This run uses the ASAP7 PDK with modified .lib files. The gates' delay, capacitance and power values were changed, so the results differ from those of the original ASAP7. The other PDK files (.lef, .gds, wire RC) are unchanged.

==> src/rtl/seg_display_decoder_pkg.sv <==
// Shared constants for the seven-segment readback decoder: segment codes
// for digits 0..7 (order {a,b,c,d,e,f,g}, active high), FSM state encoding
// and display-mode encoding.
package seg_dec_pkg;

  localparam logic [6:0] SEG_0 = 7'h7E;
  localparam logic [6:0] SEG_1 = 7'h30;
  localparam logic [6:0] SEG_2 = 7'h6D;
  localparam logic [6:0] SEG_3 = 7'h79;
  localparam logic [6:0] SEG_4 = 7'h33;
  localparam logic [6:0] SEG_5 = 7'h5B;
  localparam logic [6:0] SEG_6 = 7'h5F;
  localparam logic [6:0] SEG_7 = 7'h70;

  localparam logic MODE_OCTAL = 1'b0;
  localparam logic MODE_GRAY  = 1'b1;

  typedef enum logic [1:0] {
    ST_WAIT   = 2'd0,
    ST_DECODE = 2'd1,
    ST_REPORT = 2'd2
  } state_e;

endpackage

==> src/rtl/seg_display_decoder_seg7_to_digit.sv <==
// Combinational seven-segment to digit lookup. known=0 flags any code that
// is not one of the eight digit patterns; digit is then forced to 0.
module seg7_to_digit
  import seg_dec_pkg::*;
(
  input  logic [6:0] seg,
  output logic [2:0] digit,
  output logic       known
);

  // Map each legal segment code to its digit value
  always_comb begin
    digit = 3'd0;
    known = 1'b1;
    case (seg)
      SEG_0:   digit = 3'd0;
      SEG_1:   digit = 3'd1;
      SEG_2:   digit = 3'd2;
      SEG_3:   digit = 3'd3;
      SEG_4:   digit = 3'd4;
      SEG_5:   digit = 3'd5;
      SEG_6:   digit = 3'd6;
      SEG_7:   digit = 3'd7;
      default: known = 1'b0;
    endcase
  end

endmodule

==> src/rtl/seg_display_decoder.sv <==
// Dual seven-segment readback decoder. Samples the display bus, waits for
// STABLE_CYCLES consecutive matching samples, decodes both digits (octal or
// Gray format) and holds the result on Valid_out until Ack_in.
// Handshake: Valid_out rises when a report is ready and stays high with
// Value_out/Err_out frozen until a cycle with Ack_in=1; Valid_out drops on
// the following edge. Ack_in while Valid_out=0 has no effect.
// Optional feature macro: SEG_DEC_ERRCNT_EN adds Err_cnt_out, a saturating
// count of error reports.
module seg_display_decoder
  import seg_dec_pkg::*;
#(
  parameter int STABLE_CYCLES = 4
) (
  input  logic        clk,
  input  logic        rst_n,
  input  logic [13:0] Disp_in,
  input  logic        Mode_in,
  input  logic        Ack_in,
  output logic [3:0]  Value_out,
  output logic        Valid_out,
`ifdef SEG_DEC_ERRCNT_EN
  output logic        Err_out,
  output logic [7:0]  Err_cnt_out
`else
  output logic        Err_out
`endif
);

  localparam int CW = $clog2(STABLE_CYCLES + 1);
  localparam logic [CW-1:0] CNT_MAX = CW'(STABLE_CYCLES);

  logic [13:0]   disp_q;
  logic          mode_q;
  logic [CW-1:0] cnt_q, cnt_d;
  state_e        state_q, state_d;
  logic [14:0]   last_q, last_d;
  logic          have_last_q, have_last_d;
  logic [3:0]    value_q, value_d;
  logic          valid_q, valid_d;
  logic          err_q, err_d;

  logic          sample_match;
  logic [2:0]    left_digit, right_digit;
  logic          left_known, right_known;
  logic [3:0]    dec_value;
  logic          dec_err;
  logic [3:0]    gray_g;

  seg7_to_digit u_left (
    .seg   (disp_q[13:7]),
    .digit (left_digit),
    .known (left_known)
  );

  seg7_to_digit u_right (
    .seg   (disp_q[6:0]),
    .digit (right_digit),
    .known (right_known)
  );

  // Stability counter: a fresh sample matching the held one counts up
  always_comb begin
    sample_match = (Disp_in == disp_q) && (Mode_in == mode_q);
    cnt_d        = '0;
    if (sample_match) begin
      cnt_d = (cnt_q == CNT_MAX) ? cnt_q : cnt_q + 1'b1;
    end
  end

  // Digit pair to ALU value; range violations become error reports
  always_comb begin
    dec_value = 4'd0;
    dec_err   = 1'b1;
    gray_g    = {left_digit[1:0], right_digit[1:0]};
    if (mode_q == MODE_OCTAL) begin
      if (left_known && right_known && (left_digit <= 3'd1)) begin
        dec_value = {left_digit[0], right_digit};
        dec_err   = 1'b0;
      end
    end else begin
      if (left_known && right_known && !left_digit[2] && !right_digit[2]) begin
        dec_value[3] = gray_g[3];
        dec_value[2] = dec_value[3] ^ gray_g[2];
        dec_value[1] = dec_value[2] ^ gray_g[1];
        dec_value[0] = dec_value[1] ^ gray_g[0];
        dec_err      = 1'b0;
      end
    end
  end

  // FSM next state and report registers. The WAIT exit uses the counter's
  // next value so the report lands STABLE_CYCLES+2 edges after the change.
  always_comb begin
    state_d     = state_q;
    last_d      = last_q;
    have_last_d = have_last_q;
    value_d     = value_q;
    err_d       = err_q;
    valid_d     = valid_q;
    case (state_q)
      ST_WAIT: begin
        if ((cnt_d == CNT_MAX) &&
            (!have_last_q || ({mode_q, disp_q} != last_q))) begin
          state_d = ST_DECODE;
        end
      end
      ST_DECODE: begin
        last_d      = {mode_q, disp_q};
        have_last_d = 1'b1;
        value_d     = dec_value;
        err_d       = dec_err;
        valid_d     = 1'b1;
        state_d     = ST_REPORT;
      end
      ST_REPORT: begin
        if (Ack_in) begin
          valid_d = 1'b0;
          state_d = ST_WAIT;
        end
      end
      default: begin
        state_d = ST_WAIT;
        valid_d = 1'b0;
      end
    endcase
  end

  // State, sampler and output registers
  always_ff @(posedge clk or negedge rst_n) begin
    if (!rst_n) begin
      disp_q      <= '0;
      mode_q      <= 1'b0;
      cnt_q       <= '0;
      state_q     <= ST_WAIT;
      last_q      <= '0;
      have_last_q <= 1'b0;
      value_q     <= 4'd0;
      err_q       <= 1'b0;
      valid_q     <= 1'b0;
    end else begin
      disp_q      <= Disp_in;
      mode_q      <= Mode_in;
      cnt_q       <= cnt_d;
      state_q     <= state_d;
      last_q      <= last_d;
      have_last_q <= have_last_d;
      value_q     <= value_d;
      err_q       <= err_d;
      valid_q     <= valid_d;
    end
  end

  assign Value_out = value_q;
  assign Valid_out = valid_q;
  assign Err_out   = err_q;

`ifdef SEG_DEC_ERRCNT_EN
  logic [7:0] err_cnt_q, err_cnt_d;

  // Count error reports as they enter REPORT, saturating at 255
  always_comb begin
    err_cnt_d = err_cnt_q;
    if ((state_q == ST_DECODE) && dec_err && (err_cnt_q != 8'hFF)) begin
      err_cnt_d = err_cnt_q + 8'd1;
    end
  end

  // Error counter register
  always_ff @(posedge clk or negedge rst_n) begin
    if (!rst_n) err_cnt_q <= 8'd0;
    else        err_cnt_q <= err_cnt_d;
  end

  assign Err_cnt_out = err_cnt_q;
`endif

endmodule
==> config.mk <==
export PLATFORM = asap7
export DESIGN_NAME = seg_display_decoder
export DESIGN_NICKNAME = d
export VERILOG_FILES = /design/src/rtl/seg_display_decoder_pkg.sv /design/src/rtl/seg_display_decoder_seg7_to_digit.sv /design/src/rtl/seg_display_decoder.sv
export SDC_FILE = /design/constraint.sdc
export NUM_CORES = 1
export LEC_CHECK = 0
export BC_NLDM_LIB_FILES = /design/modified/asap7sc7p5t_AO_RVT_FF_nldm_211120.lib /design/modified/asap7sc7p5t_INVBUF_RVT_FF_nldm_220122.lib /design/modified/asap7sc7p5t_OA_RVT_FF_nldm_211120.lib /design/modified/asap7sc7p5t_SIMPLE_RVT_FF_nldm_211120.lib /design/modified/asap7sc7p5t_SEQ_RVT_FF_nldm_220123.lib
export BUFFER_PORTS_ARGS = -buffer_cell BUFx4_ASAP7_75t_R
export CAP_MARGIN = 15
export CORE_ASPECT_RATIO = 1.5
export CORE_MARGIN = 2
export CORE_UTILIZATION = 55
export CORNER = BC
export CTS_CLUSTER_SIZE = 12
export DETAILED_ROUTE_END_ITERATION = 10
export GPL_TIMING_DRIVEN = 0
export PLACE_DENSITY = 0.76
export SLEW_MARGIN = 20
export SYNTH_ARGS = -nofsm -noshare
export SYNTH_HDL_FRONTEND = slang
export SYNTH_SLANG_ARGS = --single-unit
==> constraint.sdc <==
# times in ps, capacitances in fF
create_clock -name clk -period 885 [get_ports clk]
set_clock_uncertainty 15 [all_clocks]
set_input_delay 88.5 -clock clk [delete_from_list [all_inputs] [get_ports clk]]
set_output_delay 88.5 -clock clk [all_outputs]
set_load 2 [all_outputs]
==> asap7_excerpts/config.mk <==
# Excerpt of asap7/config.mk
# A value set with ?= is a default, which the design's own settings replace.
export DONT_USE_CELLS          = *x1p*_ASAP7* *xp*_ASAP7*
export DONT_USE_CELLS          += SDF* ICG*
export PLACE_DENSITY ?= 0.60
export MIN_ROUTING_LAYER       ?= M2
export MIN_CLK_ROUTING_LAYER   ?= M4
export MAX_ROUTING_LAYER       ?= M7
==> asap7_excerpts/tech.lef <==
# Excerpt of asap7/lef/asap7_tech_1x_201209.lef
LAYER M2
  TYPE ROUTING ;
  DIRECTION HORIZONTAL ;
  WIDTH 0.018 ;
  PITCH 0.045 0.036 ;
END M2
LAYER M3
  TYPE ROUTING ;
  DIRECTION VERTICAL ;
  PITCH 0.036 ;
  WIDTH 0.018 ;
END M3
LAYER M4
  TYPE ROUTING ;
  DIRECTION HORIZONTAL ;
  PITCH 0.048 ;
  WIDTH 0.024 ;
END M4
LAYER M5
  TYPE ROUTING ;
  DIRECTION VERTICAL ;
  PITCH 0.048 ;
  WIDTH 0.024 ;
END M5
LAYER M6
  TYPE ROUTING ;
  DIRECTION HORIZONTAL ;
  PITCH 0.064 ;
  WIDTH 0.032 ;
END M6
LAYER M7
  TYPE ROUTING ;
  DIRECTION VERTICAL ;
  PITCH 0.064 ;
  WIDTH 0.032 ;
  TYPE ROUTING ;
  DIRECTION VERTICAL ;
END M7
# Excerpt of asap7/lef/asap7sc7p5t_28_R_1x_220121a.lef
SITE asap7sc7p5t
  CLASS CORE ;
  SIZE 0.054 BY 0.270 ;
END asap7sc7p5t
==> asap7_excerpts/setRC.tcl <==
# Excerpt of asap7/setRC.tcl
# kohm/um and fF/um, for estimates until the routed wires are extracted.
set_layer_rc -layer M2 -resistance 4.62311E-02 -capacitance 1.84542E-01
set_layer_rc -layer M3 -resistance 3.63251E-02 -capacitance 1.53955E-01
set_layer_rc -layer M4 -resistance 2.03083E-02 -capacitance 1.89434E-01
set_layer_rc -layer M5 -resistance 1.93005E-02 -capacitance 1.71593E-01
set_layer_rc -layer M6 -resistance 1.18619E-02 -capacitance 1.76146E-01
set_layer_rc -layer M7 -resistance 1.25311E-02 -capacitance 1.47030E-01
set_wire_rc -signal -resistance 3.23151E-02 -capacitance 1.73323E-01
set_wire_rc -clock -resistance 5.13971E-02 -capacitance 1.44549E-01
==> asap7_excerpts/modified/cells.lib <==
/* modified .lib: these are not the original PDK's values */
/* Excerpt of the modified library that the flow read. It holds, for a selection of cell families,
   the type with the most instances after synthesis of run 1. Some cells of the worst setup path
   after synthesis of run 1 are included. Some of that path's arcs have their delay table, with only
   the index points near the path's slews and loads. Of an arc's conditions, only those that set its
   delay on the path are kept. The other tables are samples, cut to their first index points. All
   files have the units and conditions of the first. Everything else is left out. */
/* /design/modified/asap7sc7p5t_AO_RVT_FF_nldm_211120.lib (modified) */
library (asap7sc7p5t_AO_RVT_FF_nldm_211120) {
  delay_model : table_lookup;
  capacitive_load_unit (1,ff);
  leakage_power_unit : "1pW";
  time_unit : "1ps";
  voltage_unit : "1V";
  input_threshold_pct_fall : 50;
  input_threshold_pct_rise : 50;
  nom_voltage : 0.77;
  output_threshold_pct_fall : 50;
  output_threshold_pct_rise : 50;
  slew_lower_threshold_pct_fall : 10;
  slew_lower_threshold_pct_rise : 10;
  slew_upper_threshold_pct_fall : 90;
  slew_upper_threshold_pct_rise : 90;
  lu_table_template (delay_template_7x7_x1) {
    variable_1 : input_net_transition;
    variable_2 : total_output_net_capacitance;
  }
  cell (AO21x1_ASAP7_75t_R) {
    area : 0.08748;
    leakage_power () {
      value : 62.3315;
    }
    pin (Y) {
      direction : output;
      function : "(A1 * A2) + (B)";
    }
    pin (A1) {
      direction : input;
      capacitance : 0.669609;
      rise_capacitance : 0.669609;
      fall_capacitance : 0.660525;
    }
    pin (A2) {
      direction : input;
      capacitance : 0.684907;
      rise_capacitance : 0.684907;
      fall_capacitance : 0.684721;
    }
    pin (B) {
      direction : input;
      capacitance : 0.68522;
      rise_capacitance : 0.676963;
      fall_capacitance : 0.68522;
    }
  }
  cell (AO221x1_ASAP7_75t_R) {
    area : 0.1458;
    pin (Y) {
      direction : output;
      function : "(A1 * A2) + (B1 * B2) + (C)";
      timing () {
        related_pin : "A2";
        timing_sense : positive_unate;
        timing_type : combinational;
        when : "(A1 * B1 * !B2 * !C)";
        cell_fall (delay_template_7x7_x1) {
          index_1 ("20, 40");
          index_2 ("0.72, 1.44, 2.88");
          values ( \
            "30.1756, 33.4142, 38.7755", \
            "33.7316, 37.0151, 42.4868" \
          );
        }
      }
    }
    pin (A1) {
      direction : input;
      capacitance : 0.56635;
      rise_capacitance : 0.55823;
      fall_capacitance : 0.56635;
    }
    pin (A2) {
      direction : input;
      capacitance : 0.529429;
      rise_capacitance : 0.526357;
      fall_capacitance : 0.529429;
    }
    pin (B1) {
      direction : input;
      capacitance : 0.61607;
      rise_capacitance : 0.616055;
      fall_capacitance : 0.61607;
    }
    pin (B2) {
      direction : input;
      capacitance : 0.580593;
      rise_capacitance : 0.580593;
      fall_capacitance : 0.575112;
    }
    pin (C) {
      direction : input;
      capacitance : 0.577165;
      rise_capacitance : 0.568823;
      fall_capacitance : 0.577165;
    }
  }
}
/* /design/modified/asap7sc7p5t_INVBUF_RVT_FF_nldm_220122.lib (modified) */
library (asap7sc7p5t_INVBUF_RVT_FF_nldm_211120) {
  lu_table_template (delay_template_7x7_x1) {
    variable_1 : input_net_transition;
    variable_2 : total_output_net_capacitance;
  }
  cell (BUFx2_ASAP7_75t_R) {
    area : 0.0729;
    leakage_power () {
      value : 58.2757;
    }
    pin (Y) {
      direction : output;
      function : "A";
    }
    pin (A) {
      direction : input;
      capacitance : 0.513567;
      rise_capacitance : 0.513567;
      fall_capacitance : 0.513268;
    }
  }
  cell (BUFx6f_ASAP7_75t_R) {
    area : 0.1458;
    pin (Y) {
      direction : output;
      function : "A";
      timing () {
        related_pin : "A";
        timing_sense : positive_unate;
        timing_type : combinational;
        cell_fall (delay_template_7x7_x1) {
          index_1 ("20, 40");
          index_2 ("2.88, 5.76");
          values ( \
            "31.7304, 34.9035", \
            "40.2496, 43.5987" \
          );
        }
      }
    }
    pin (A) {
      direction : input;
      capacitance : 1.18651;
      rise_capacitance : 1.18651;
      fall_capacitance : 1.18336;
    }
  }
  cell (INVx1_ASAP7_75t_R) {
    area : 0.04374;
    leakage_power () {
      value : 38.161;
    }
    pin (Y) {
      direction : output;
      function : "!A";
      timing () {
        related_pin : "A";
        timing_sense : negative_unate;
        timing_type : combinational;
        cell_rise (delay_template_7x7_x1) {
          index_1 ("5, 10");
          index_2 ("0.72, 1.44");
          values ( \
            "9.93576, 13.7137", \
            "12.7632, 16.9308" \
          );
        }
      }
    }
    pin (A) {
      direction : input;
      capacitance : 0.813622;
      rise_capacitance : 0.813577;
      fall_capacitance : 0.813622;
    }
  }
}
/* /design/modified/asap7sc7p5t_OA_RVT_FF_nldm_211120.lib (modified) */
library (asap7sc7p5t_OA_RVT_FF_nldm_211120) {
  lu_table_template (delay_template_7x7_x1) {
    variable_1 : input_net_transition;
    variable_2 : total_output_net_capacitance;
  }
  power_lut_template (power_template_7x7_x1) {
    variable_1 : input_transition_time;
    variable_2 : total_output_net_capacitance;
  }
  cell (OA211x2_ASAP7_75t_R) {
    area : 0.11664;
    pin (Y) {
      direction : output;
      function : "(A1 * B * C) + (A2 * B * C)";
      timing () {
        related_pin : "B";
        timing_sense : positive_unate;
        timing_type : combinational;
        when : "(A1 * A2 * C)";
        cell_fall (delay_template_7x7_x1) {
          index_1 ("5, 10, 20, 40");
          index_2 ("1.44, 2.88, 5.76");
          values ( \
            "50.3747, 56.0461, 65.0551", \
            "53.4944, 59.1593, 68.189", \
            "59.6559, 65.3289, 74.3622", \
            "73.3673, 78.9767, 87.9991" \
          );
        }
      }
    }
    pin (A1) {
      direction : input;
      capacitance : 0.514108;
      rise_capacitance : 0.509807;
      fall_capacitance : 0.514108;
    }
    pin (A2) {
      direction : input;
      capacitance : 0.541898;
      rise_capacitance : 0.541564;
      fall_capacitance : 0.541898;
    }
    pin (B) {
      direction : input;
      capacitance : 0.415166;
      rise_capacitance : 0.415166;
      fall_capacitance : 0.408776;
    }
    pin (C) {
      direction : input;
      capacitance : 0.424898;
      rise_capacitance : 0.424898;
      fall_capacitance : 0.417185;
    }
  }
  cell (OA21x2_ASAP7_75t_R) {
    area : 0.10206;
    leakage_power () {
      value : 106.554;
    }
    pin (Y) {
      direction : output;
      function : "(A1 * B) + (A2 * B)";
      internal_power () {
        related_pin : "B";
        when : "(!A1 * A2)";
        rise_power (power_template_7x7_x1) {
          index_1 ("5, 10");
          index_2 ("1.44, 2.88");
          values ( \
            "0.214467, 0.224392", \
            "0.208639, 0.217906" \
          );
        }
      }
    }
    pin (A1) {
      direction : input;
      capacitance : 0.587439;
      rise_capacitance : 0.579614;
      fall_capacitance : 0.587439;
    }
    pin (A2) {
      direction : input;
      capacitance : 0.616065;
      rise_capacitance : 0.616065;
      fall_capacitance : 0.616;
    }
    pin (B) {
      direction : input;
      capacitance : 0.604505;
      rise_capacitance : 0.604505;
      fall_capacitance : 0.597789;
    }
  }
}
/* /design/modified/asap7sc7p5t_SIMPLE_RVT_FF_nldm_211120.lib (modified) */
library (asap7sc7p5t_SIMPLE_RVT_FF_nldm_250407) {
  lu_table_template (delay_template_7x7) {
    variable_1 : input_net_transition;
    variable_2 : total_output_net_capacitance;
  }
  power_lut_template (power_template_7x7) {
    variable_1 : input_transition_time;
    variable_2 : total_output_net_capacitance;
  }
  cell (AND2x2_ASAP7_75t_R) {
    area : 0.08748;
    cell_leakage_power : 92.3034;
    leakage_power () {
      value : 92.3034;
    }
    pin (Y) {
      direction : output;
      function : "(A * B)";
      timing () {
        related_pin : "A";
        timing_sense : positive_unate;
        timing_type : combinational;
        cell_rise (delay_template_7x7) {
          index_1 ("5, 10, 20");
          index_2 ("1.44, 2.88");
          values ( \
            "19.7907, 23.1795", \
            "21.1117, 24.4972", \
            "23.4692, 26.8727" \
          );
        }
      }
    }
    pin (A) {
      direction : input;
      capacitance : 0.72953;
      rise_capacitance : 0.72953;
      fall_capacitance : 0.714964;
    }
    pin (B) {
      direction : input;
      capacitance : 0.744344;
      rise_capacitance : 0.743219;
      fall_capacitance : 0.744344;
    }
  }
  cell (NAND2x1_ASAP7_75t_R) {
    area : 0.08748;
    cell_leakage_power : 40.1625;
    leakage_power () {
      value : 40.1625;
    }
    pin (Y) {
      direction : output;
      function : "(!A) + (!B)";
      timing () {
        related_pin : "A";
        timing_sense : negative_unate;
        timing_type : combinational;
        cell_rise (delay_template_7x7) {
          index_1 ("5, 10");
          index_2 ("0.72, 1.44, 2.88");
          values ( \
            "12.563, 15.8067, 22.1119", \
            "15.2182, 18.4813, 24.8294" \
          );
        }
      }
    }
    pin (A) {
      direction : input;
      capacitance : 1.06819;
      rise_capacitance : 1.06819;
      fall_capacitance : 1.03486;
    }
    pin (B) {
      direction : input;
      capacitance : 1.06974;
      rise_capacitance : 1.06815;
      fall_capacitance : 1.06974;
    }
  }
  cell (NOR2x1_ASAP7_75t_R) {
    area : 0.08748;
    cell_leakage_power : 33.4872;
    leakage_power () {
      value : 33.4872;
    }
    pin (Y) {
      direction : output;
      function : "(!A * !B)";
      timing () {
        related_pin : "A";
        timing_sense : negative_unate;
        timing_type : combinational;
        cell_rise (delay_template_7x7) {
          index_1 ("5, 10");
          index_2 ("0.72, 1.44, 2.88");
          values ( \
            "9.74749, 12.4614, 17.7693", \
            "11.4984, 14.2988, 19.6333" \
          );
        }
      }
    }
    pin (A) {
      direction : input;
      capacitance : 1.25286;
      rise_capacitance : 1.21066;
      fall_capacitance : 1.25286;
    }
    pin (B) {
      direction : input;
      capacitance : 1.26982;
      rise_capacitance : 1.26982;
      fall_capacitance : 1.26756;
    }
  }
  cell (OR4x1_ASAP7_75t_R) {
    area : 0.10206;
    pin (Y) {
      direction : output;
      function : "(A) + (B) + (C) + (D)";
      timing () {
        related_pin : "D";
        timing_sense : positive_unate;
        timing_type : combinational;
        cell_fall (delay_template_7x7) {
          index_1 ("5, 10, 20, 40");
          index_2 ("0.72, 1.44, 2.88");
          values ( \
            "41.0186, 45.6517, 53.23", \
            "42.2986, 46.9283, 54.4985", \
            "44.7235, 49.366, 56.9359", \
            "48.5499, 53.2908, 60.9699" \
          );
        }
      }
    }
    pin (A) {
      direction : input;
      capacitance : 0.643791;
      rise_capacitance : 0.643791;
      fall_capacitance : 0.642272;
    }
    pin (B) {
      direction : input;
      capacitance : 0.601372;
      rise_capacitance : 0.590101;
      fall_capacitance : 0.601372;
    }
    pin (C) {
      direction : input;
      capacitance : 0.600087;
      rise_capacitance : 0.587673;
      fall_capacitance : 0.600087;
    }
    pin (D) {
      direction : input;
      capacitance : 0.617834;
      rise_capacitance : 0.604337;
      fall_capacitance : 0.617834;
    }
  }
  cell (OR4x2_ASAP7_75t_R) {
    area : 0.11664;
    pin (Y) {
      direction : output;
      function : "(A) + (B) + (C) + (D)";
      timing () {
        related_pin : "D";
        timing_sense : positive_unate;
        timing_type : combinational;
        cell_fall (delay_template_7x7) {
          index_1 ("5, 10, 20");
          index_2 ("1.44, 2.88");
          values ( \
            "50.8828, 56.1616", \
            "52.1825, 57.4596", \
            "54.5436, 59.8181" \
          );
        }
      }
    }
    pin (A) {
      direction : input;
      capacitance : 0.643814;
      rise_capacitance : 0.643814;
      fall_capacitance : 0.642689;
    }
    pin (B) {
      direction : input;
      capacitance : 0.601691;
      rise_capacitance : 0.590228;
      fall_capacitance : 0.601691;
    }
    pin (C) {
      direction : input;
      capacitance : 0.599449;
      rise_capacitance : 0.587497;
      fall_capacitance : 0.599449;
    }
    pin (D) {
      direction : input;
      capacitance : 0.617121;
      rise_capacitance : 0.603693;
      fall_capacitance : 0.617121;
    }
  }
  cell (OR5x1_ASAP7_75t_R) {
    area : 0.11664;
    cell_leakage_power : 36.9061;
    leakage_power () {
      value : 36.9061;
    }
    pin (Y) {
      direction : output;
      function : "(A) + (B) + (C) + (D) + (E)";
    }
    pin (A) {
      direction : input;
      capacitance : 0.555993;
      rise_capacitance : 0.555993;
      fall_capacitance : 0.554127;
    }
    pin (B) {
      direction : input;
      capacitance : 0.512028;
      rise_capacitance : 0.500862;
      fall_capacitance : 0.512028;
    }
    pin (C) {
      direction : input;
      capacitance : 0.510065;
      rise_capacitance : 0.498356;
      fall_capacitance : 0.510065;
    }
    pin (D) {
      direction : input;
      capacitance : 0.510462;
      rise_capacitance : 0.497845;
      fall_capacitance : 0.510462;
    }
    pin (E) {
      direction : input;
      capacitance : 0.550416;
      rise_capacitance : 0.536995;
      fall_capacitance : 0.550416;
    }
  }
  cell (TIEHIx1_ASAP7_75t_R) {
    area : 0.04374;
    cell_leakage_power : 0.908088;
    leakage_power () {
      value : 0.908088;
    }
    pin (H) {
      direction : output;
      function : "1";
    }
  }
  cell (XOR2x2_ASAP7_75t_R) {
    area : 0.16038;
    cell_leakage_power : 179.801;
    leakage_power () {
      value : 179.801;
    }
    pin (Y) {
      direction : output;
      function : "(A * !B) + (!A * B)";
      timing () {
        related_pin : "A";
        timing_sense : non_unate;
        timing_type : combinational;
        cell_rise (delay_template_7x7) {
          index_1 ("5, 10, 20");
          index_2 ("1.44, 2.88");
          values ( \
            "24.6444, 27.4026", \
            "26.2099, 28.9724", \
            "28.9324, 31.6973" \
          );
        }
      }
      internal_power () {
        related_pin : "B";
        rise_power (power_template_7x7) {
          index_1 ("5, 10, 20");
          index_2 ("1.44, 2.88");
          values ( \
            "1.54899, 1.56516", \
            "1.53432, 1.55377", \
            "1.52601, 1.54425" \
          );
        }
      }
    }
    pin (A) {
      direction : input;
      capacitance : 1.10537;
      rise_capacitance : 1.01978;
      fall_capacitance : 1.10537;
    }
    pin (B) {
      direction : input;
      capacitance : 1.20073;
      rise_capacitance : 1.20073;
      fall_capacitance : 1.19347;
    }
  }
}
/* /design/modified/asap7sc7p5t_SEQ_RVT_FF_nldm_220123.lib (modified) */
library (asap7sc7p5t_SEQ_RVT_FF_nldm_220123) {
  lu_table_template (delay_template_7x7) {
    variable_1 : input_net_transition;
    variable_2 : total_output_net_capacitance;
  }
  power_lut_template (passive_power_template_7x1) {
    variable_1 : input_transition_time;
  }
  cell (DFFASRHQNx1_ASAP7_75t_R) {
    area : 0.37908;
    leakage_power () {
      value : 101.056;
    }
    pin (QN) {
      direction : output;
      function : "IQN";
      timing () {
        related_pin : "CLK";
        timing_sense : non_unate;
        timing_type : rising_edge;
        cell_fall (delay_template_7x7) {
          index_1 ("5, 10");
          index_2 ("0.72, 1.44, 2.88");
          values ( \
            "46.3834, 51.3597, 59.3809", \
            "48.3293, 53.3119, 61.334" \
          );
        }
      }
    }
    pin (CLK) {
      direction : input;
      capacitance : 0.669192;
      rise_capacitance : 0.669192;
      fall_capacitance : 0.668934;
      internal_power () {
        when : "(!D * !RESETN * !SETN * !QN)";
        rise_power (passive_power_template_7x1) {
          index_1 ("5, 10, 20");
          values ( \
            "0.28767, 0.283508, 0.279476" \
          );
        }
      }
    }
    pin (D) {
      direction : input;
      capacitance : 0.829161;
      rise_capacitance : 0.829161;
      fall_capacitance : 0.82528;
    }
    pin (RESETN) {
      direction : input;
      capacitance : 1.06787;
      rise_capacitance : 1.06787;
      fall_capacitance : 1.0644;
    }
    pin (SETN) {
      direction : input;
      capacitance : 1.54873;
      rise_capacitance : 1.54561;
      fall_capacitance : 1.54873;
    }
    ff (IQN,IQNN) {
      clear : "!SETN";
      clocked_on : "CLK";
      next_state : "!D";
      preset : "!RESETN";
    }
  }
}
Results with the modified .lib:
; Yosys cells after proc, flatten, opt, wreduce, memory -nomap -nowiden
; Index checks and enable logic that the tools add are counted.
[totals]
ff_bits = 42
output_inout_bits = 6
elab_cells = 72
in_bits = 18
[classes]
mux = 17
n_reduce_logical = 15
bitwise = 4
n_addsub = 1
n_lt_le_gt_ge = 1
eq_ne = 25
[ops]
columns = op, n
row1 = $eq A7 B7 Y1 const B, 12
row2 = $pmux W3 S7, 2
row3 = $eq A7 B6 Y1 const B, 4
row4 = $reduce_or A8 Y1, 2
row5 = $ne A15 B15 Y1, 1
row6 = $eq A14 B14 Y1, 1
row7 = $mux W4, 3
row8 = $eq A3 B3 Y1 const B, 2
row9 = $logic_and A1 B1 Y1, 6
row10 = $mux W1, 6
row11 = $mux W3, 2
row12 = $pmux W2 S3, 1
row13 = $mux W2, 2
row14 = $ne A2 B2 Y1 const B, 2
row15 = $reduce_and A2 Y1, 2
row16 = $add A3 B1 Y3 const B, 1
row17 = $le A3 B1 Y1 const B, 1
row18 = $logic_not A1 Y1, 3
row19 = $pmux W1 S3, 1
row20 = $xor A1 B1 Y1, 3
row21 = $eq A2 B1 Y1 const B, 1
row22 = $eq A2 B2 Y1 const B, 1
row23 = $logic_not A2 Y1, 1
row24 = $eq A1 B1 Y1, 1
row25 = other kinds (2), 2

; Depth between registers and ports, before layout
; Gate-level depths: netlist of run 1.
[logic_depth]
word_depth = 8
mapped_depth = 7
ltp_nobuf = 6

; Cells and area by module
; From an unflattened synthesis of run 1, not the netlist that was laid out.
[unflattened]
hier_cells = 228
hier_area_um2 = 34.715
[modules_own_cells]
columns = module, area_each_um2, seq_area_each_um2, n_inst, cells_per_inst
row1 = seg_display_decoder, 29.991, 15.921, 1, 180
row2 = seg7_to_digit, 2.362, 0.000, 2, 24

; Worst setup path before layout of run 1
; OpenSTA, ideal clock, no wires.
[synth_timing]
path_kind = reg2reg
start = reg disp_q[7]
end = reg value_q[1] (netlist: Value_out[1])
path_stages_with_launch = 8
slack_ps = 457.3
setup_ps = 10.6
t_required_ps = 859.4
t_arrival_ps = 402.1
path_buffers = 1
period_less_slack_ps = 427.7
path_cell_list = DFFASRHQNx1 > BUFx6f > OR4x1 > OR4x2 > OA211x2 > OA211x2 > AO221x1 > OA211x2
[synth_between]
elab_chain_len = 8
word_cells_on_any_way = 22
cone_classes = order compare: 1 / eq/ne: 8 / mux: 5 / bitwise: 2 / reduce/logical: 6
[synth_lines]
columns = item, line_no
row1 = from (decl), seg_display_decoder.sv:32  ; logic [13:0] disp_q;
row2 = from (signal assigned), seg_display_decoder.sv:141  ; disp_q <= Disp_in;
row3 = "parallel branches: the longest is 7 deep, another holds $le A3 B1 Y1", n/a
row4 = $mux W4 (*), seg_display_decoder.sv:75  ; if (mode_q == MODE_OCTAL) begin
row5 = to (signal assigned), seg_display_decoder.sv:147  ; value_q <= value_d;
row6 = to (decl), seg_display_decoder.sv:38  ; logic [3:0] value_q, value_d;
; Every way passes the cells marked *.
; A chain may end at the register's enable or synchronous reset.

; Worst setup path after layout of run 1
; Same ends and word-level chain as after synthesis.

; Cells and area after synthesis of run 1, for the excerpt's cell types
[synth_cell_usage]
columns = cell, n, total_area_um2
row1 = DFFASRHQNx1, 42, 15.921
row2 = INVx1, 31, 1.356
row3 = XOR2x2, 25, 4.010
row4 = AO21x1, 17, 1.487
row5 = OA21x2, 16, 1.633
row6 = NAND2x1, 13, 1.137
row7 = BUFx2, 10, 0.729
row8 = OA211x2, 7, 0.816
row9 = AND2x2, 6, 0.525
row10 = OR5x1, 5, 0.583
row11 = OR4x1, 5, 0.510
row12 = NOR2x1, 5, 0.437
row13 = BUFx6f, 3, 0.437
row14 = AO221x1, 2, 0.292
row15 = OR4x2, 1, 0.117
row16 = TIEHIx1, 1, 0.044
row17 = types not in the excerpt (20), 57, 6.678
row18 = total, 246, 36.712

; Slew, load and delay along the worst setup path after synthesis of run 1
; OpenSTA, ideal clock, no wires.
[synth_path_start]
path_kind = reg2reg
launch_clock_arrival_ps = 0.0
[synth_path_arcs]
columns = cell, pins, edges, input_transition_ps, output_load_fF, cell_delay_ps, out_arrival_ps
row1 = DFFASRHQNx1, CLK->QN, rise->fall, 0.0, 1.18, 47.6, 47.6
row2 = BUFx6f, A->Y, fall->fall, 22.1, 5.48, 35.5, 83.1
row3 = OR4x1, D->Y, fall->fall, 16.4, 1.16, 46.7, 129.8
row4 = OR4x2, D->Y, fall->fall, 19.7, 2.63, 58.8, 188.7
row5 = OA211x2, B->Y, fall->fall, 25.1, 1.22, 62.3, 251.0
row6 = OA211x2, B->Y, fall->fall, 21.1, 3.65, 68.5, 319.5
row7 = AO221x1, A2->Y, fall->fall, 33.5, 0.41, 31.2, 350.6
row8 = OA211x2, B->Y, fall->fall, 10.7, 0.83, 51.5, 402.1
[synth_path_end]
t_arrival_ps = 402.1
t_required_ps = 859.4
slack_ps = 457.3

Results with the modified .lib:
==> results of run 1 <==
logic make-up after synthesis:
| group | Yosys count | synth area share |
|---|---|---|
| xor+xnor | 28 | 0.122 |
| flops | 42 | 0.434 |
| other cells | 1 | 0.00119 |
| compound gates | 60 | 0.181 |
| simple gates | 65 | 0.179 |
| buf+inv | 50 | 0.0830 |
what timing repair did:
item,CTS,global route
hold endpoints to repair,15,0
hold buffers,15,0
resized for setup,0,0
critical path: stages (launching register included):
cell	delay, ps
DFFASRHQNx1	66
BUFx6f	38
OR4x1	49
OR4x2	61
OA211x2	66
OA211x2	71
AO221x1	32
OA211x2	52
routing by layer:
metal | GRT usage | vias up
M3 | 0.132 | 125
M1 | - | 966
M7 | 0 | -
M2 | 0.113 | 1314
M6 | 0 | 0
M4 | 0.0197 | 14
M5 | 0.0145 | 0
flip-flops by register name (all words and copies together), names as in the netlist, 2 cells and up:
signal     cells
last_q        15
disp_q        14
Value_out      4
state_q        2
cnt_q          3
synthesized netlist by cell type, drive strengths merged:
library cell,instances
AO22,6
OR4,6
AO222,1
AO32,1
NOR2,5
OR5,5
OAI21,1
OA22,2
XOR2,25
NAND2,13
OR3,7
AND3,6
AO221,2
XNOR2,3
AO21,17
OA21,16
AND5,4
BUF,18
AND4,5
NOR3,3
OR2,5
INV,32
AOI21,5
AOI211,2
OA211,7
AND2,6
DFFASRHQN,42
TIEHI,1
metrics by stage:
step	hold slack [ps]	power, mW	worst slack (ps)	utilization	instance area [µm²]
floorplan	33.9	0.0599	457	-	38.5
global placement	37.8	0.0670	446	0.671	43.0
detailed placement	38.2	0.0671	444	0.671	43.0
CTS	17.7	0.112	435	0.697	44.6
global route	12.6	0.115	422	0.697	44.6
finish	18.3	0.111	433	0.697	44.6
path summary, 6_finish.rpt:
| path | startpoint | end |
|---|---|---|
| worst min register to register | have_last_q | have_last_q |
| worst min-delay path | Disp_in[5] | disp_q[5] |
| min in group asynchronous | rst_n | last_q[6] |
| worst max register to register | disp_q[7] | Value_out[1] |
| max in group asynchronous | rst_n | disp_q[0] |
| worst max-delay path | disp_q[7] | Value_out[1] |
power breakdown:
part / internal (mW) / leakage [nW] / switching [mW]
Clock: 0.0152 / 0.288 / 0.0277
Combinational: 0.0146 / 16.3 / 0.0130
Sequential: 0.0399 / 2.37 / 0.000722
Total: 0.0697 / 19.0 / 0.0415
layout make-up:
class | count | share of cell area
flip-flops and latches | 42 | 0.357
repair buffers | 38 | 0.0771
clock inverters | 1 | 0.00196
tie cells | 42 | 0.0412
well taps | 72 | 0.0471
multi-input cells | 153 | 0.397
inverters | 32 | 0.0317
clock buffers | 6 | 0.0108
plain buffers | 18 | 0.0366
==> metrics, run 1 <==
status=complete, no violations; fill cell count=353; peak supply drop=0.000968 V; Final Wtd Congestion=0.518; total power per unit cell area=2490 nW/µm²; Max Root-Sink Buffers=2; CP arrival=521 ps; via/cell ratio=5.99; Final Cycle Share=0.511; register area=~16 µm²; Clock Tree Root=BUFx2; Final setup violation count=0; postcts setup bufs=0; share of the synthesized area in the top cell type=0.434; library cells used by synthesis=36; Syn Inst Count=246; vias in the first global route=2355; die span in x=between 10 and 15 µm; number of routed nets with antenna violations=0; synth-to-layout area growth=21.5%; Hold Path Stages=2; Slew @ Worst Pin=173 ps; CTS tree=built; global-route wire length before repair=around 1.1 mm; min-delay worst type=in -> reg; grt total ovfl=0; Layout Nets=350; Num CTS Buffers=5; Initial Utilization=0.573; Synth area leaders=DFFASRHQNx1, XOR2x2, OA21x2; initial DRC count=61; Yosys warnings=1; Clock transition at path regs=between 60 and 70 ps; CP Max Fanout=7; Clock Latency Late Sink=87 ps; Routed wire per std cell=1.70 µm; # IOs=24; chip height=14.0 µm; routed length on M3=roughly 380 µm; top achievable clock speed=2.21 GHz; TNS Setup=0 ps; #FFs+latches synth=42; # diodes=0; DP HPWL=526 µm; drt drc=0; largest net degree at the start of global routing=between 40 and 50; commonest cells after routing, fill and taps aside=DFFASRHQNx1, TIEHIx1, INVx1; leading area contributor after synthesis=DFFASRHQNx1; Worst R2R Setup Slack=433 ps; final WL=686 µm; CP Class=reg -> reg; final non-filler cell total=404; Period minus WS final=452 ps; wire length on M4=58 µm; Max-Cap Viols=0; Slew headroom=0.460; die area=around 150 µm²; clk sinks=42; RSZ-0062 raised after global routing=false; port buffer count=23; via count=2419; CP Capture Type=register; Mapped Area=36.7 µm²; Total Routing Usage GR=0.0578; syn avg cell area=roughly 0.15 µm²; Placed Instances=382; Pins Over Slew Limit=0; Worst setup SP type=register; Rows=36; leakage power=roughly 19 nW; Hold Vio Cnt, Final=0; core area=around 64 µm²; sequential share of the synthesized area=0.434; M2 wire length=between 200 and 250 µm; Max Used Layer=M5; Multi-input gate area=17.7 µm²; TritonRoute pass-1 iters=4; fraction of layout cells with a size suffix above 1=0.407; R2R depth=7; H-tree depth=2; worst path required time=between 900 and 1000 ps
(Power assumes the default switching activity.)
==> run 2: changes to the inputs <==
clock period = 450 ps   (was 885 ps; I/O delays follow)
Results with the modified .lib:
==> run 2 against run 1 <==
Core utilization increased by 4.3 points; cell area increased by 6.1%; count of clock-buffer cells in the layout unchanged; via count increased by 8.1%; critical endpoint unchanged; largest cell class unchanged; largest power group unchanged.
==> metrics, run 2 (synthesis gave the netlist of run 1 again) <==
status=complete, no violations; number of routed nets with antenna violations=0; leakage power=between 20 and 25 nW; M2 wire length=250 µm; CP Capture Type=register; via count=2614; WHS Endpoint=state_q[1]; Clock transition at path regs=68 ps; Max Root-Sink Buffers=2; drt drc=0; worst path required time=just over 500 ps; DP HPWL=about 530 µm; synth-to-layout area growth=29.0%; Min Hold Slack=3.63 ps; Slew @ Worst Pin=174 ps; clk sinks=42; CP arrival=512 ps; TritonRoute pass-1 iters=2; grt total ovfl=0; Final Cycle Share=0.987; total power per unit cell area=4820 nW/µm²; P_sw=about 0.084 mW; die span in x=10.7 µm; Clock Tree Root=BUFx2; core area=64.0 µm²; final WL=771 µm; commonest cells after routing, fill and taps aside=BUFx2, DFFASRHQNx1, TIEHIx1; # diodes=0; port buffer count=23; CP Max Fanout=6; largest net degree at the start of global routing=43; Layout Nets=around 380; Hold Path Stages=4; Slew headroom=0.456; Initial Utilization=0.573; initial DRC count=between 70 and 80; R2R depth=7; most common cell after layout, fill and taps aside=BUFx2; switching portion of total power=0.370; CTS tree=built; CP max stage cell=OA211x2; die area=149 µm²; hold_sp=Ack_in; peak supply drop=0.00138 V; Max-Cap Viols=0; CP Class=reg -> reg; largest register by flop count=last_q; Num CTS Buffers=5; Largest delay share family, worst path=compound AO/OA/AOI/OAI gates; clock power share=0.372; Total Routing Usage GR=0.0605; max reg flops=15; Routed wire per std cell=1.76 µm; Worst setup SP type=register; via/cell ratio=5.97; global-route wire length before repair=1.16 mm; top achievable clock speed=2.25 GHz; TNS Setup=0 ps; Worst R2R Setup Slack=6 ps; Final setup violation count=0; H-tree depth=2; Hold Vio Cnt, Final=0; critical-path cell list=BUFx6f, OR4x1, OR4x2, OA211x2, OA211x2, AO221x1, OA211x2; chip height=between 10 and 15 µm; CP most frequent cell=OA211x2; # IOs=24; fill cell count=323; worst r2r dst=Value_out[1]; Flop pwr share=0.354; Clock Latency Late Sink=just under 90 ps; Max stage delay on crit path=73 ps; Worst Path Buf+Inv=1; vias in the first global route=2424; Pins Over Slew Limit=0; Period minus WS final=444 ps; min-delay worst type=in -> reg; Final Wtd Congestion=0.518; routed length on M3=about 420 µm; wire length on M4=71 µm; worst r2r src=disp_q[13]; Comb pwr share=0.274; Rows=36; fraction of layout cells with a size suffix above 1=0.462; Internal Power=0.144 mW
[run 2: area by class of cell]
cell class                 instances  area [µm²]  area share
timing repair buffer              73        6.17       0.130
inverter                          32        1.41      0.0299
clock inverter                     1      0.0875     0.00185
buffer                            17        1.65      0.0348
multi-input combinational        153        17.7       0.374
tap                               72        2.10      0.0443
tie                               42        1.84      0.0388
sequential                        42        15.9       0.336
clock buffer                       6       0.481      0.0102
[run 2: power by group through the flow]
stage / registers [mW] / clock network (mW) / logic [mW]
CTS: 0.0800 / 0.0856 / 0.0576
global placement: 0.0812 / 0 / 0.0505
detailed placement: 0.0813 / 0 / 0.0508
floorplan: 0.0810 / 0 / 0.0368
finish: 0.0808 / 0.0850 / 0.0626
global route: 0.0812 / 0.0907 / 0.0648
[run 2: repair_timing]
action                                  CTS  global route
resized for setup                         0             3
hold buffers                             32             6
setup buffers                             0            12
endpoints found under the setup margin    0             1
endpoints found under the hold margin    58             6
[run 2: through the flow]
| step | total power [mW] | instances | utilization | setup WS (ps) | area (µm²) |
|---|---|---|---|---|---|
| 2_1_floorplan | 0.118 | 287 | - | 22.3 | 38.5 |
| 3_3_place_gp | 0.132 | 382 | 0.671 | 11.2 | 43.0 |
| 3_5_place_dp | 0.132 | 382 | 0.671 | 8.81 | 43.0 |
| 4_1_cts | 0.223 | 421 | 0.716 | 0.0180 | 45.9 |
| 5_1_grt | 0.237 | 438 | 0.740 | -1.37 | 47.4 |
| 6_report | 0.228 | 438 | 0.740 | 5.90 | 47.4 |
[run 2: how the worst max path moves through the flow]
stage | startpoint | to | slack [ps] | depth (start not counted)
after global routing | disp_q[6] | Value_out[1] | -1 | 7
after CTS | disp_q[7] | Value_out[1] | 0.02 | 7
final | disp_q[13] | Value_out[1] | 6 | 7
after floorplan | disp_q[7] | Value_out[1] | 22 | 7
after global placement | disp_q[7] | Value_out[1] | 11 | 7
after detailed placement | disp_q[7] | Value_out[1] | 9 | 7
[run 2: routing by layer]
metal,vias to the layer above,GRT usage,share of wire
M6,0,0,0
M7,-,0,0
M5,0,0.0158,0.036
M2,1408,0.115,0.32
M4,18,0.0183,0.092
M1,1034,-,-
M3,154,0.141,0.55
[run 2: worst register-to-register path: cells and delay by family, from the launching register on]
family / cells / stage delay, ps
AO/OA/AOI/OAI: 4 / 220
buffers and inverters: 1 / 34
flip-flops: 1 / 66
AND/OR/NAND/NOR: 2 / 105
==> run 3: changes to the inputs <==
SLEW_MARGIN = 5   (was 20)
SYNTH_HIERARCHICAL = 1   (was unset)
SYNTH_MINIMUM_KEEP_SIZE = 0   (was unset)
Results with the modified .lib:
==> run 3 against run 2 <==
Cell area decreased by 4.5%; sequential share of layout area is 1.6 points higher; final cell count down 5.5%; synthesized cell count decreased by 7.3%; die area decreased by 3.7%; critical endpoint is now Value_out[0].
==> metrics, run 3 <==
share of the synthesized area in the top cell type=0.459; grt total ovfl=0; Period minus WS final=440 ps; Pins Over Slew Limit=0; largest register by flop count=last_q; max reg flops=15; Final setup violation count=0; leading area contributor after synthesis=DFFASRHQNx1; final core area utilization=0.745; Syn Inst Count=around 230; port buffer count=23; Slew @ Worst Pin=176 ps; peak supply drop=between 0.0015 and 0.002 V; RSZ-0062 raised after global routing=false; CP arrival=492 ps; fraction of layout cells with a size suffix above 1=0.483; Max Root-Sink Buffers=2; Total Routing Usage GR=0.0550; routed length on M3=374 µm; top achievable clock speed=2.27 GHz; number of routed nets with antenna violations=0; CP Class=reg -> reg; Worst R2R Setup Slack=10 ps; commonest cells after routing, fill and taps aside=BUFx2, DFFASRHQNx1, TIEHIx1; Routed wire per std cell=around 1.6 µm; most common cell in the netlist=DFFASRHQNx1; most common cell after layout, fill and taps aside=BUFx2; Final Wtd Congestion=0.527; Initial Utilization=0.572; CTS tree=built; Clock Tree Root=BUFx2; worst path required time=502 ps; M2 wire length=204 µm; Synth async-reset ratio=1.00; chip height=13.7 µm; leakage power=20.3 nW; Power, Total=0.266 mW; Yosys warnings=34; wire length on M4=just under 60 µm; TritonRoute pass-1 iters=4; clk sinks=42; via count=2458; largest net degree at the start of global routing=43; vias in the first global route=around 2300; drt drc=0; global-route wire length before repair=1.06 mm; top cells by count, synth=DFFASRHQNx1, INVx1, XOR2x2; Synth area leaders=DFFASRHQNx1, XOR2x2, OA21x2; #FFs+latches synth=42; H-tree depth=2; # IOs=24; dominant synthesized flop cell=DFFASRHQNx1; Num CTS Buffers=5; Mapped Area=34.7 µm²; min-delay worst type=in -> async; Clock transition at path regs=70 ps; CP Capture Type=register; final WL=653 µm; initial DRC count=33; status=complete, no violations; Final Cycle Share=0.977; synth-to-layout area growth=30.3%; library cells used by synthesis=30; # diodes=0; worst r2r src=disp_q[10]; total power per unit cell area=5880 nW/µm²; sequential share of the synthesized area=0.459; via/cell ratio=5.94; Max Used Layer=M5; syn avg cell area=0.152 µm²; DP HPWL=between 400 and 500 µm; Max-Cap Viols=0; Worst setup SP type=register; CP Max Fanout=6; die area=~140 µm²; Layout Nets=approximately 360; Rows=35; Hold Vio Cnt, Final=0; Slew headroom=0.449; Clock Latency Late Sink=88 ps; worst r2r dst=Value_out[0]; die span in x=10.5 µm; TNS Setup=0 ps; core area=between 60 and 70 µm²; R2R depth=10
==> run 3: changes by cell type in the layout (fill, tap and decap cells not counted), moves of 5 or more <==
cell    before  now
AO22x1       6    0
AND4x2       0    6
INVx2        1    6
AO21x1      17   12
XOR2x2      25   31
BUFx3       14    4
==> run 3: through the flow <==
step | std cells | area [µm²] | hold slack [ps] | setup slack, ps
floorplan | 269 | 36.5 | 8.53 | 23.1
CTS | 402 | 44.3 | 1.26 | 2.91
global route | 414 | 45.2 | -0.637 | 0.399
finish | 414 | 45.2 | 0.481 | 10.2
global placement | 362 | 40.9 | 36.5 | 8.00
detailed placement | 362 | 40.9 | 37.0 | 1.24
==> run 3: kinds of logic (layout without fill, tap and decap cells) <==
group | Yosys count | count (layout) | synth area share
and+or+nand+nor | 63 | 63 | 0.180
buffers and inverters | 45 | 120 | 0.0727
AOI/OAI and AO/OA | 44 | 44 | 0.135
DFF | 42 | 42 | 0.459
xor gates and xnor gates | 33 | 33 | 0.152
other | 1 | 42 | 0.00126
==> run 3: timing repair <==
action | CTS | global route
gates cloned | 0 | 0
endpoints found under the hold margin | 58 | 10
setup buffers | 0 | 2
hold buffers | 32 | 10
gates resized for setup | 1 | 5
endpoints found under the setup margin | 1 | 1
pin swaps | 0 | 0
==> run 3: report_power, final <==
part	internal, mW	total (mW)	switching (mW)
Combinational	0.0325	0.0572	0.0247
Sequential	0.0787	0.0824	0.00370
Clock	0.0679	0.126	0.0583
==> run 3: how the worst max path moves through the flow <==
stage	endpoint	cells past startpoint	from
after floorplan	Value_out[0]	9	disp_q[8]
after global placement	Value_out[0]	9	disp_q[8]
after detailed placement	Value_out[0]	9	disp_q[8]
after CTS	Value_out[0]	9	disp_q[6]
after global routing	Value_out[0]	10	disp_q[10]
final	Value_out[0]	10	disp_q[10]
==> run 3: final cells by class <==
class	count	area, µm²
tie cells	42	1.84
clock inverters	1	0.0875
plain buffers	7	0.831
repair buffers	67	5.58
flip-flops and latches	42	15.9
multi-input cells	140	16.2
well taps	70	2.04
fillers	312	15.5
clock buffers	7	0.919
inverters	38	1.78
==> run 3: critical path, cell delays in order (launching register included) <==
cell and delay (ps):
DFFASRHQNx1 77, INVx1 59, AND3x1 44, AND4x2 41, AO21x1 20, OR2x4 32, XOR2x2 32, XOR2x2 28
AO21x1 16, OA211x2 38, AO21x1 17
==> run 3: per-layer routing <==
metal / up-vias / track usage
M1: 946 / -
M2: 1365 / 0.103
M3: 130 / 0.128
M4: 17 / 0.0173
M5: 0 / 0.0156
M6: 0 / 0
M7: - / 0
